$ cat src/rtl/ccc_dyncfg_sequencer.sv
// CCC/PLL power-up and reconfiguration sequencer: writes and verifies a CCC
// register table over APB, releases the PLL, qualifies LOCK, then releases fabric reset.
module ccc_dyncfg_sequencer #(
    parameter int unsigned              NUM_REGS     = 4,
    parameter logic [NUM_REGS*14-1:0]   CFG_TABLE    = '0,
    parameter int unsigned              ARST_CYCLES  = 16,
    parameter int unsigned              LOCK_STABLE  = 1024,
    parameter int unsigned              LOCK_TIMEOUT = 65535,
    parameter int unsigned              MAX_RETRY    = 3,
    parameter bit                       AUTO_START   = 1'b1
) (
    input  logic       PCLK,
    input  logic       PRESET_N,
    input  logic       START,
    input  logic       CCC_BUSY,
    input  logic [7:0] CCC_PRDATA,
    input  logic       PLL_LOCK,
    output logic       CCC_PSEL,
    output logic       CCC_PENABLE,
    output logic       CCC_PWRITE,
    output logic [5:0] CCC_PADDR,
    output logic [7:0] CCC_PWDATA,
    output logic       PLL_ARST_N,
    output logic       PLL_POWERDOWN_N,
    output logic       SYS_RESET_N,
    output logic       CFG_DONE,
    output logic       CFG_ERROR,
    output logic [1:0] ERR_CODE
);

    localparam int unsigned IW = (NUM_REGS > 1) ? $clog2(NUM_REGS) : 1;
    localparam int unsigned AW = (ARST_CYCLES > 0) ? $clog2(ARST_CYCLES + 1) : 1;
    localparam int unsigned SW = $clog2(LOCK_STABLE + 1);
    localparam int unsigned TW = $clog2(LOCK_TIMEOUT + 1);
    localparam int unsigned RW = (MAX_RETRY > 0) ? $clog2(MAX_RETRY + 1) : 1;

    localparam logic [IW-1:0] IDX_LAST   = IW'(NUM_REGS - 1);
    localparam logic [AW-1:0] ARST_LAST  = AW'(ARST_CYCLES - 1);
    localparam logic [AW-1:0] ARST_MAX   = AW'(ARST_CYCLES);
    localparam logic [SW-1:0] STABLE_MAX = SW'(LOCK_STABLE);
    localparam logic [TW-1:0] TMO_MAX    = TW'(LOCK_TIMEOUT);
    localparam logic [RW-1:0] RETRY_MAX  = RW'(MAX_RETRY);

    typedef enum logic [3:0] {
        ST_IDLE,
        ST_PLL_RST,
        ST_WR_SETUP,
        ST_WR_ACCESS,
        ST_RD_SETUP,
        ST_RD_ACCESS,
        ST_REL_RST,
        ST_WAIT_LOCK,
        ST_RUN,
        ST_FAIL
    } state_t;

    state_t        state_q, state_d;
    logic [IW-1:0] idx_q, idx_d;
    logic [AW-1:0] cnt_q, cnt_d;
    logic [SW-1:0] stable_q, stable_d;
    logic [TW-1:0] tmo_q, tmo_d;
    logic [RW-1:0] retry_q, retry_d;
    logic [1:0]    err_q, err_d;
    logic          auto_q, auto_d;
    logic          lock_ff1_q, lock_s_q;
    logic          retry_req;

    logic          psel_q, psel_d;
    logic          penable_q, penable_d;
    logic          pwrite_q, pwrite_d;
    logic [5:0]    paddr_q, paddr_d;
    logic [7:0]    pwdata_q, pwdata_d;
    logic          arst_n_q, arst_n_d;
    logic          pd_n_q, pd_n_d;
    logic          sys_rst_n_q, sys_rst_n_d;
    logic          done_q, done_d;
    logic          cfg_err_q, cfg_err_d;

    logic [5:0]    tab_addr [NUM_REGS];
    logic [7:0]    tab_data [NUM_REGS];

    always_comb begin
        for (int unsigned i = 0; i < NUM_REGS; i++) begin
            tab_addr[i] = CFG_TABLE[i*14+8 +: 6];
            tab_data[i] = CFG_TABLE[i*14   +: 8];
        end
    end

    always_comb begin
        state_d   = state_q;
        idx_d     = idx_q;
        cnt_d     = '0;
        stable_d  = '0;
        tmo_d     = '0;
        retry_d   = retry_q;
        err_d     = err_q;
        auto_d    = auto_q;
        retry_req = 1'b0;

        case (state_q)
            ST_IDLE: begin
                if (START || auto_q) begin
                    auto_d  = 1'b0;
                    retry_d = '0;
                    err_d   = 2'd0;
                    state_d = ST_PLL_RST;
                end
            end
            ST_PLL_RST: begin
                idx_d = '0;
                cnt_d = (cnt_q == ARST_MAX) ? cnt_q : cnt_q + AW'(1);
                if (cnt_q >= ARST_LAST && !CCC_BUSY) state_d = ST_WR_SETUP;
            end
            ST_WR_SETUP: state_d = ST_WR_ACCESS;
            ST_WR_ACCESS: begin
                if (!CCC_BUSY) state_d = ST_RD_SETUP;
            end
            ST_RD_SETUP: state_d = ST_RD_ACCESS;
            ST_RD_ACCESS: begin
                // penable_q marks the real access cycle; later cycles here are busy waits
                if (penable_q && CCC_PRDATA != tab_data[idx_q]) begin
                    err_d     = 2'd1;
                    retry_req = 1'b1;
                end else if (idx_q == IDX_LAST) begin
                    state_d = ST_REL_RST;
                end else if (!CCC_BUSY) begin
                    idx_d   = idx_q + IW'(1);
                    state_d = ST_WR_SETUP;
                end
            end
            ST_REL_RST: state_d = ST_WAIT_LOCK;
            ST_WAIT_LOCK: begin
                if (lock_s_q)
                    stable_d = (stable_q == STABLE_MAX) ? stable_q : stable_q + SW'(1);
                tmo_d = (tmo_q == TMO_MAX) ? tmo_q : tmo_q + TW'(1);
                if (stable_d == STABLE_MAX) begin
                    state_d = ST_RUN;
                end else if (tmo_d == TMO_MAX) begin
                    err_d     = 2'd2;
                    retry_req = 1'b1;
                end
            end
            ST_RUN: begin
                if (START) begin
                    retry_d = '0;
                    err_d   = 2'd0;
                    state_d = ST_PLL_RST;
                end else if (!lock_s_q) begin
                    err_d   = 2'd3;
                    state_d = ST_WAIT_LOCK;
                end
            end
            ST_FAIL: begin
                if (START) begin
                    retry_d = '0;
                    err_d   = 2'd0;
                    state_d = ST_PLL_RST;
                end
            end
            default: state_d = ST_IDLE;
        endcase

        if (retry_req) begin
            if (retry_q < RETRY_MAX) begin
                retry_d = retry_q + RW'(1);
                state_d = ST_PLL_RST;
            end else begin
                state_d = ST_FAIL;
            end
        end
    end

    // Outputs are decoded from the next state so they register together with it
    always_comb begin
        psel_d      = 1'b0;
        penable_d   = 1'b0;
        pwrite_d    = pwrite_q;
        paddr_d     = paddr_q;
        pwdata_d    = pwdata_q;
        arst_n_d    = 1'b0;
        pd_n_d      = 1'b1;
        sys_rst_n_d = 1'b0;
        done_d      = 1'b0;
        cfg_err_d   = 1'b0;

        case (state_d)
            ST_WR_SETUP: begin
                psel_d   = 1'b1;
                pwrite_d = 1'b1;
                paddr_d  = tab_addr[idx_d];
                pwdata_d = tab_data[idx_d];
            end
            ST_WR_ACCESS: begin
                psel_d    = (state_q != ST_WR_ACCESS);
                penable_d = (state_q != ST_WR_ACCESS);
            end
            ST_RD_SETUP: begin
                psel_d   = 1'b1;
                pwrite_d = 1'b0;
                paddr_d  = tab_addr[idx_d];
            end
            ST_RD_ACCESS: begin
                psel_d    = (state_q != ST_RD_ACCESS);
                penable_d = (state_q != ST_RD_ACCESS);
            end
            ST_REL_RST, ST_WAIT_LOCK: arst_n_d = 1'b1;
            ST_RUN: begin
                arst_n_d    = 1'b1;
                sys_rst_n_d = 1'b1;
                done_d      = 1'b1;
            end
            ST_FAIL: begin
                pd_n_d    = 1'b0;
                cfg_err_d = 1'b1;
            end
            default: ;
        endcase
    end

    always_ff @(posedge PCLK or negedge PRESET_N) begin
        if (!PRESET_N) begin
            state_q     <= ST_IDLE;
            idx_q       <= '0;
            cnt_q       <= '0;
            stable_q    <= '0;
            tmo_q       <= '0;
            retry_q     <= '0;
            err_q       <= 2'd0;
            auto_q      <= AUTO_START;
            lock_ff1_q  <= 1'b0;
            lock_s_q    <= 1'b0;
            psel_q      <= 1'b0;
            penable_q   <= 1'b0;
            pwrite_q    <= 1'b0;
            paddr_q     <= '0;
            pwdata_q    <= '0;
            arst_n_q    <= 1'b0;
            pd_n_q      <= 1'b1;
            sys_rst_n_q <= 1'b0;
            done_q      <= 1'b0;
            cfg_err_q   <= 1'b0;
        end else begin
            state_q     <= state_d;
            idx_q       <= idx_d;
            cnt_q       <= cnt_d;
            stable_q    <= stable_d;
            tmo_q       <= tmo_d;
            retry_q     <= retry_d;
            err_q       <= err_d;
            auto_q      <= auto_d;
            lock_ff1_q  <= PLL_LOCK;
            lock_s_q    <= lock_ff1_q;
            psel_q      <= psel_d;
            penable_q   <= penable_d;
            pwrite_q    <= pwrite_d;
            paddr_q     <= paddr_d;
            pwdata_q    <= pwdata_d;
            arst_n_q    <= arst_n_d;
            pd_n_q      <= pd_n_d;
            sys_rst_n_q <= sys_rst_n_d;
            done_q      <= done_d;
            cfg_err_q   <= cfg_err_d;
        end
    end

    assign CCC_PSEL        = psel_q;
    assign CCC_PENABLE     = penable_q;
    assign CCC_PWRITE      = pwrite_q;
    assign CCC_PADDR       = paddr_q;
    assign CCC_PWDATA      = pwdata_q;
    assign PLL_ARST_N      = arst_n_q;
    assign PLL_POWERDOWN_N = pd_n_q;
    assign SYS_RESET_N     = sys_rst_n_q;
    assign CFG_DONE        = done_q;
    assign CFG_ERROR       = cfg_err_q;
    assign ERR_CODE        = err_q;

endmodule
$ cat config.mk
export PLATFORM = ihp-sg13g2
export DESIGN_NAME = ccc_dyncfg_sequencer
export DESIGN_NICKNAME = d
export VERILOG_FILES = /design/src/rtl/ccc_dyncfg_sequencer.sv
export SDC_FILE = /design/constraint.sdc
export NUM_CORES = 1
export LEC_CHECK = 0
export BUFFER_PORTS_ARGS = -buffer_cell sg13g2_buf_2
export CAP_MARGIN = 20
export CORE_UTILIZATION = 52
export DETAILED_ROUTE_END_ITERATION = 6
export PLACE_DENSITY = 0.77
export SYNTH_ARGS = -nofsm -noshare
export SYNTH_HDL_FRONTEND = slang
export SYNTH_SLANG_ARGS = --single-unit
$ cat constraint.sdc
create_clock -name PCLK -period 1.51 [get_ports PCLK]
set_input_delay 0.151 -clock PCLK [delete_from_list [all_inputs] [get_ports PCLK]]
set_output_delay 0.151 -clock PCLK [all_outputs]
set_load 0.01 [all_outputs]
==> reports/metrics.cfg, run 1 <==
[status]
status = finished with violations
violations = negative setup slack

[drt]
firstDrtPassIters = 4
antenna_left = 0
dr_total_vias = 2354
finalWirelength_mm = 8.74
wl_per_cell_um = 22.0
drc = 0
vias_per_cell = 5.93
drtIter0Drc = 118

[clock_network]
cts_tree = done
numCtsBuffers = 9
htree_levels = 3
clkTransAtPathRegs_ps = 50
root_buffer = buf_4
cts_buffer_depth = 2
insertion_delay_ps = 230
cts.sinks = 52

[global_routing]
grt_pass1_vias = 2474
track_usage_pct = 6.86
grt_max_degree = 9
grt_remaining_overflow = 0
grt_pass1_wl_mm = 14.0
antenna_found_initial = 0

[hold_path]
hp-class = in2async

[pwr]
switching_power_mw = 0.664
combPwrFrac_pct = 16.9
power_frac_clock_pct = 16.1
power_density_mw_per_mm2 = 549
switching_share_pct = 21.0
total_power_mw = 3.16
total_leakage_power_nw = 242
peakVddDrop_v = 0.00491
power.share.sequential_pct = 66.9
p_int_mw = 2.50

[floorplanning]
nWellTaps = 0
die_width_um = 134
dieArea_sq_mm = 0.0178
coreArea_sq_mm = 0.00925
die_y_um = 134
io_pins = 37
start_util_pct = 54.6
rows = 25

[cells_and_area]
utilization_pct = 62.3
area_growth_pct = 14.1
drive_gt1_share_pct = 11.1
final_common_cell = dfrbpq_1
multi_input_area_sq_mm = 0.00225
layout_common_cells = dfrbpq_1, buf_1, nor2_1
postLayoutCellArea_sq_mm = 0.00576
fillerInstances = 482
final_nets = 408
diodes = 0
seq_area_sq_mm = 0.00255

[sta]
tightest_slew_ps = 266
holdWs_ps = 122
totalNegativeSetupSlack_ps = -113
fin_worst_skew_ps = 6.25
finalSetupViolCount = 4
post-route-worst-setup-slack_ps = -59.6
rsz0062_at_grt = yes
slew_headroom_pct = 89.4
drv_fanout = 0
period_needed_ps = 1570
period_share_pct = 104
clock.fmax_mhz = 637
slew_violations = 0
final_hold_viol_count = 0

[setup_path]
rr_worst_depth = 9
worstPathRequired_ps = 1610
r2r_slack_ps = -60
crit_arrival_ps = 1670
startpoint_type = flip-flop
r2r-end = ERR_CODE[1]
crit_path_max_fanout = 3
worstSetupPathType = reg2reg
reg2reg_from = tmo_q[6]
crit_path_end_kind = flip-flop

[logic_synthesis]
avgSynthCellArea_sq_um = 15.8
netlist_area_sq_mm = 0.00505
ys_warn_count = 1
synthDistinctLibCells = 29
syn-instance-count = 319
ys_seq_elements = 52
seq_area_frac_synth_pct = 50.4

[placed_design]
portBuffers = 22
place_area_sq_mm = 0.00546
dpl.hpwl_mm = 6.48
routabilityCongestion = 0.484

[job]
max_cap_violations = 0

## routing by layer
layer   part of all wire, %  vias up  routed length, um  global-route usage [%]
Metal1                    -     1256                  -                       -
Metal2                   54     1056               4680                    16.8
Metal3                   43       42               3780                    11.2
Metal4                  3.2        0                278                  0.0791
Metal5                    0        -                  0                       0
## critical path, cell delays in order (launching register included)
cell	delay, ps
dfrbpq_1	190
buf_1	120
nand2_1	120
nor4_2	170
nand4_1	160
a221oi_1	200
buf_2	140
nor2_2	40
or4_1	220
a22oi_1	90
## cell families (layout without fill, tap and decap cells)
group           count (synthesis)  in the layout  synth area share, %
simple gates                  140            140                 24.9
buf+inv                        43            108                 5.60
compound gates                 56             56                 11.1
xor+xnor                       25             25                 7.18
mux                             2              2                0.718
flops                          52             52                 50.4
other cells                     1             14                0.144
## state kept, by name, indices dropped and copies added, names as in the netlist, 2 cells and up
register,flops
state_q,4
tmo_q,16
ERR_CODE,2
cnt_q,5
retry_q,2
idx_q,2
stable_q,11
## power by group through the flow
stage	combinational, mW	clock (mW)	sequential [mW]
2_1_floorplan	0.337	0	2.13
3_3_place_gp	0.513	0	2.14
3_5_place_dp	0.526	0	2.14
4_1_cts	0.531	0.525	2.12
5_1_grt	0.603	0.582	2.13
6_report	0.535	0.510	2.12
## cells in the mapped netlist
master / number / area (sq um)
nand3b_1: 2 / 25.4
nor2_1: 35 / 254
and3_1: 2 / 25.4
and2_1: 11 / 99.8
buf_4: 1 / 14.5
tielo: 1 / 7.26
a21o_1: 5 / 63.5
a21oi_2: 1 / 14.5
xnor2_1: 13 / 189
a22oi_1: 6 / 65.1
or2_1: 3 / 27.2
xor2_1: 12 / 174
dfrbpq_1: 52 / 2550
and4_1: 3 / 43.5
nand2b_1: 5 / 45.4
nand3_1: 14 / 127
mux2_1: 2 / 36.3
inv_1: 20 / 109
nor3_1: 10 / 90.7
a21oi_1: 27 / 245
nor4_1: 6 / 65.3
a221oi_1: 3 / 43.5
nor2b_1: 17 / 154
nor4_2: 1 / 21.8
nand2_1: 19 / 138
or4_1: 2 / 29.0
o21ai_1: 14 / 127
buf_1: 22 / 160
nand4_1: 10 / 109
## per-stage QoR
stage / std cells / setup slack (ps)
after floorplan: 332 / 8.09
after global placement: 371 / -24.9
after detailed placement: 371 / -104
after CTS: 390 / 4.15
after global routing: 397 / -158
final: 397 / -59.6
## repair_timing
| item | in CTS | in global routing |
|---|---|---|
| cloned | 0 | 0 |
| endpoints found under the setup margin | 6 | 10 |
| pin swaps | 7 | 8 |
| setup buffers | 5 | 8 |
| hold buffers | 1 | 0 |
| endpoints found under the hold margin | 1 | 0 |
| resized for setup | 2 | 6 |
## worst max-delay path by stage
stage | from | endpoint | cells after the start
after global routing | tmo_q[6] | ERR_CODE[1] | 9
after CTS | tmo_q[6] | ERR_CODE[1] | 9
final | tmo_q[6] | ERR_CODE[1] | 9
after global placement | tmo_q[1] | CFG_ERROR | 8
after detailed placement | tmo_q[1] | ERR_CODE[1] | 8
after floorplan | tmo_q[0] | ERR_CODE[1] | 8
## cell type report
| type | instances | area share [%] |
|---|---|---|
| Sequential cell | 52 | 44.2 |
| Multi-Input combinational cell | 223 | 39.1 |
| Timing Repair Buffer | 75 | 10.4 |
| Clock buffer | 9 | 2.27 |
| Inverter | 20 | 1.89 |
| Tie cell | 14 | 1.76 |
| Clock inverter | 4 | 0.378 |
No activity file was read; power rests on OpenSTA's default activity.
==> run 2: changes to the inputs <==
- SETUP_SLACK_MARGIN: unset -> 0.15
==> run 2 against run 1 <==
  * The flow now finishes without violations
  * Routed wire length rose by 1.7%
  * Critical path depth grew 1
  * Sequential share of layout area shrank 1.1 points
  * Non-clock buffer count increased by 17
  * Global-route usage rose by 0.13 points
  * Largest cell class unchanged
  * Maximum frequency is 7.7% higher
  * Via count up 2.8%
==> reports/metrics.cfg, run 2 (same netlist as run 1, synthesis figures left out) <==
[setup_path]
startpoint_type = flip-flop
crit_path_max_incr_delay_ps = 200  ; -20 ps
critical_path_buf_inv_count = 3  ; +1
crit_family = simple AND/OR/NAND/NOR gates
crit_slowest_cell = or4_1
crit_path_end_kind = flip-flop
worstSetupPathType = reg2reg
crit_chain = nand4_1, buf_4, nor4_2, buf_1, nand2b_1, a221oi_1, buf_2, nor2_2, or4_1, a22oi_1
crit_arrival_ps = 1570  ; -100 ps
crit_path_max_fanout = 5  ; +2
worstPathRequired_ps = 1620  ; about the same
r2r_slack_ps = 50  ; +110 ps

[pwr]
total_power_mw = 3.18  ; +0.65%
peakVddDrop_v = 0.00535  ; +8.8%
power_density_mw_per_mm2 = 535  ; -2.4%
total_leakage_power_nw = 232  ; -4.0%

[floorplanning]
die_y_um = 134  ; unchanged
nWellTaps = 0  ; unchanged
rows = 25  ; unchanged
dieArea_sq_mm = 0.0178  ; unchanged
die_width_um = 134  ; unchanged
coreArea_sq_mm = 0.00925  ; unchanged
start_util_pct = 54.6  ; unchanged
io_pins = 37  ; unchanged

[drt]
wl_per_cell_um = 21.5  ; -2.5%
firstDrtPassIters = 4  ; unchanged
dr_total_vias = 2420  ; +2.8%
drtIter0Drc = 213  ; +81%
drc = 0  ; unchanged
antenna_left = 0  ; unchanged
vias_per_cell = 5.85  ; -1.4%
finalWirelength_mm = 8.89  ; +1.7%

[global_routing]
globalRoutemetal2Util_pct = 18.1  ; +1.3 points
track_usage_pct = 6.99  ; +0.13 points
globalRoutemetal3Util_pct = 10.7  ; -0.54 points
metal4_usage_pct = 0.0264  ; -0.053 points
grt_max_degree = 9  ; unchanged
grt_remaining_overflow = 0  ; unchanged
grt_pass1_wl_mm = 14.3  ; +1.7%
top_usage_layer = Metal2
grt_pass1_vias = 2396  ; -3.2%
antenna_found_initial = 0  ; unchanged

[clock_network]
root_buffer = buf_4
numCtsBuffers = 9  ; unchanged
cts_buffer_depth = 2  ; unchanged
cts_tree = done
insertion_delay_ps = 240  ; about the same
htree_levels = 3  ; unchanged
clkTransAtPathRegs_ps = 50  ; about the same
cts.sinks = 52  ; unchanged

[sta]
period_share_pct = 96.5  ; -7.4 points
slew_headroom_pct = 89.7  ; +0.33 points
rsz0062_at_grt = yes
clock.fmax_mhz = 686  ; +7.7%
drv_fanout = 0  ; unchanged
tightest_slew_ps = 258  ; -8.31 ps
period_needed_ps = 1460  ; -112 ps
fin_worst_skew_ps = 9.91  ; +3.66 ps
slew_violations = 0  ; unchanged
final_hold_viol_count = 0  ; unchanged
finalSetupViolCount = 0  ; -4

[cells_and_area]
final_common_cell = buf_1
top_register = tmo_q
area_growth_pct = 17.7
largest_reg_flops = 16  ; unchanged
top_regs = tmo_q x16, stable_q x11, cnt_q x5
final_nets = 425  ; +4.2%
drive_gt1_share_pct = 15.5  ; +4.4 points
utilization_pct = 64.3  ; +2.0 points
multi_input_area_sq_mm = 0.00228  ; +1.3%
layout_common_cells = buf_1, dfrbpq_1, nor2_1
fillerInstances = 483  ; +0.21%
seq_area_sq_mm = 0.00257  ; +0.64%
diodes = 0  ; unchanged

[status]
status = completed

[placed_design]
routabilityCongestion = 0.486  ; +0.48%
dpl.hpwl_mm = 6.50  ; +0.41%
portBuffers = 22  ; unchanged

[job]
max_cap_violations = 0  ; unchanged

[hold_path]
hp-class = in2async

==> run 2: changes by cell type in the layout (fill, tap and decap cells not counted), moves of 3 or more <==
cell	delta
buf_1	+13
dfrbpq_1	-9
dfrbpq_2	+9
buf_2	+3
==> run 2: metal layers <==
layer	share of wire, %	wire (um)
Metal2	56	5000
Metal3	42	3710
Metal5	0	0
Metal4	2.0	174
==> run 2: report_power, final <==
part	internal [mW]	total, mW	switching (mW)
Combinational	0.236	0.553	0.317
Sequential	2.05	2.11	0.0671
Clock	0.227	0.516	0.289
==> run 2: final cells by class <==
class	count	area share, %
inverters	20	1.83
clock buffers	9	2.20
flip-flops and latches	52	43.1
tie cells	14	1.71
multi-input cells	223	38.4
clock inverters	4	0.366
repair buffers	92	12.4
==> run 2: final timing paths <==
check / from / endpoint / cells after the start
min in group PCLK: CCC_BUSY / idx_q[1] / 4
min: PRESET_N / CCC_PWRITE / 1
min reg2reg: lock_ff1_q / lock_s_q / 0
max reg2reg: tmo_q[3] / ERR_CODE[0] / 10
max: tmo_q[3] / ERR_CODE[0] / 10
max in group asynchronous: PRESET_N / tmo_q[1] / 3
==> run 2: stage by stage <==
step,hold slack (ps),std cells,setup TNS [ps],worst slack [ps],area [sq um]
floorplan,183,332,0,48.0,5160
global placement,185,366,-125,-45.9,5440
detailed placement,187,366,-578,-116,5440
CTS,142,400,0,64.2,5800
global route,133,414,-154,-42.3,5950
finish,147,414,0,52.5,5950
==> run 2: timing repair <==
item / 4_1_cts / 5_1_grt
hold buffers: 1 / 0
pin swaps: 8 / 12
gates resized for setup: 14 / 13
endpoints found under the setup margin: 13 / 17
setup buffers: 20 / 14
cloned: 0 / 0
endpoints found under the hold margin: 1 / 0
==> run 3: changes to the inputs <==
- CORE_UTILIZATION: 52 -> 62
- PLACE_DENSITY: 0.77 -> 0.87
- clock period: 1.51 -> 1.75 ns (I/O delays scaled with it)
==> run 3 against run 2 <==
  * Via count is 5.3% lower
  * Routed wire length is 7.8% lower
  * Setup slack better by 120 ps
  * First-iteration DRC count is 39% lower
  * Core utilization is 7.4 points higher
  * Highest routed layer is now Metal5
==> reports/metrics.cfg, run 3 (same netlist as run 1, synthesis figures left out) <==
[cells_and_area]
drive_gt1_share_pct = 11.2  ; -4.3 points
largest_reg_flops = 16  ; unchanged
layout_common_cells = dfrbpq_1, nor2_1, buf_1
multi_input_area_sq_mm = 0.00224  ; -1.9%
diodes = 0  ; unchanged
top_regs = tmo_q x16, stable_q x11, cnt_q x5
fillerInstances = 348  ; -28%
final_nets = 387  ; -8.9%
area_growth_pct = 10.7
final_cell_count_no_fill = 376  ; -9.2%
final_common_cell = dfrbpq_1
seq_area_sq_mm = 0.00255  ; -0.50%
postLayoutCellArea_sq_mm = 0.00559  ; -6.0%
top_register = tmo_q

[sta]
totalNegativeSetupSlack_ps = 0  ; unchanged
finalSetupViolCount = 0  ; unchanged
drv_fanout = 0  ; unchanged
tightest_slew_ps = 248  ; -10.2 ps
period_needed_ps = 1580  ; +119 ps
fin_worst_skew_ps = 4.48  ; -5.42 ps
slew_headroom_pct = 90.1  ; +0.41 points
period_share_pct = 90.1  ; -6.5 points
clock.fmax_mhz = 634  ; -7.5%
final_hold_viol_count = 0  ; unchanged
rsz0062_at_grt = yes
slew_violations = 0  ; unchanged

[clock_network]
htree_levels = 3  ; unchanged
cts.sinks = 52  ; unchanged
root_buffer = buf_4
cts_buffer_depth = 2  ; unchanged
cts_tree = done
clkTransAtPathRegs_ps = 50  ; about the same
numCtsBuffers = 9  ; unchanged
insertion_delay_ps = 230  ; about the same

[hold_path]
hp-class = in2reg

[placed_design]
dp_cells = 350  ; -4.4%
dpl.hpwl_mm = 6.08  ; -6.5%
portBuffers = 22  ; unchanged
routabilityCongestion = 0.490  ; +0.72%
place_area_sq_mm = 0.00531  ; -2.4%

[drt]
antenna_left = 0  ; unchanged
wl_metal4_um = 280  ; +61%
wl_metal2_mm = 4.49  ; -10%
dr_total_vias = 2292  ; -5.3%
vias_per_cell = 6.10  ; +4.3%
drc = 0  ; unchanged
wl_metal3_mm = 3.40  ; -8.5%
firstDrtPassIters = 4  ; unchanged
wl_per_cell_um = 21.8  ; +1.5%
drtIter0Drc = 130  ; -39%
finalWirelength_mm = 8.19  ; -7.8%

[floorplanning]
start_util_pct = 64.7  ; +10 points
io_pins = 37  ; unchanged
dieArea_sq_mm = 0.0157  ; -12%
rows = 23  ; -8.0%
die_y_um = 125  ; -6.2%
die_width_um = 125  ; -6.2%
coreArea_sq_mm = 0.00780  ; -16%
nWellTaps = 0  ; unchanged

[pwr]
peakVddDrop_v = 0.00409  ; -23%
power_density_mw_per_mm2 = 483  ; -9.8%
total_leakage_power_nw = 166  ; -29%

[setup_path]
worstSetupPathType = reg2reg
crit_arrival_ps = 1680  ; +110 ps
startpoint_type = flip-flop
crit_path_max_fanout = 5  ; unchanged
worstPathRequired_ps = 1860  ; +240 ps
crit_path_end_kind = flip-flop

[global_routing]
grt_max_degree = 9  ; unchanged
grt_pass1_wl_mm = 13.3  ; -7.2%
track_usage_pct = 7.35  ; +0.36 points
antenna_found_initial = 0  ; unchanged
grt_remaining_overflow = 0  ; unchanged
grt_pass1_vias = 2310  ; -3.6%

[status]
status = completed

[job]
max_cap_violations = 0  ; unchanged

run 3: worst max-delay path: stages (launching register included):
cell and delay (ps):
dfrbpq_2 210, nand4_1 120, buf_2 110, nor4_2 190, nand4_1 160, a221oi_1 180, buf_2 130, a21oi_2 80
o21ai_1 140, and2_1 130
run 3: layout make-up:
type | count | area share, %
timing repair buffer | 54 | 7.82
clock buffer | 9 | 2.34
inverter | 20 | 1.95
clock inverter | 4 | 0.389
sequential | 52 | 45.7
multi-input combinational | 223 | 40.0
tie | 14 | 1.82
run 3: worst paths after layout:
| path | startpoint | end | slack (ps) | depth (start not counted) |
|---|---|---|---|---|
| worst min register to register | lock_ff1_q | lock_s_q | 200 | 0 |
| worst min-delay path | PLL_LOCK | lock_ff1_q | 30 | 1 |
| min in group asynchronous | PRESET_N | CFG_DONE | 200 | 1 |
| worst max register to register | tmo_q[0] | CFG_ERROR | 170 | 9 |
| worst max-delay path | tmo_q[0] | CFG_ERROR | 170 | 9 |
| max in group asynchronous | PRESET_N | state_q[2] | 1070 | 3 |
run 3: repair_timing:
| action | CTS | global route |
|---|---|---|
| gates resized for setup | 2 | 6 |
| pin swaps | 3 | 12 |
| hold buffers | 0 | 0 |
| setup buffers | 2 | 11 |
| hold endpoints to repair | 0 | 0 |
| setup endpoints to repair | 6 | 8 |
run 3: per-stage QoR:
step,setup slack [ps],total power [mW],hold slack (ps),utilization [%]
floorplan,222,2.13,184,-
global placement,82.0,2.26,184,68.0
CTS,151,2.71,15.8,70.4
global route,60.7,2.83,0.402,71.7
detailed placement,40.6,2.27,187,68.0
finish,174,2.70,29.1,71.7
run 3: power breakdown:
group          total, mW  switching, mW  internal (mW)
clock network      0.438          0.242          0.196
registers           1.83         0.0666           1.77
logic              0.430          0.251          0.179
total               2.70          0.560           2.14
run 3: per-layer routing:
layer | track usage, % | up-vias | part of all wire (%)
Metal1 | - | 1213 | -
Metal2 | 19.7 | 1029 | 55
Metal3 | 10.7 | 48 | 41
Metal4 | 0.213 | 2 | 3.4
Metal5 | 0 | - | 0.32
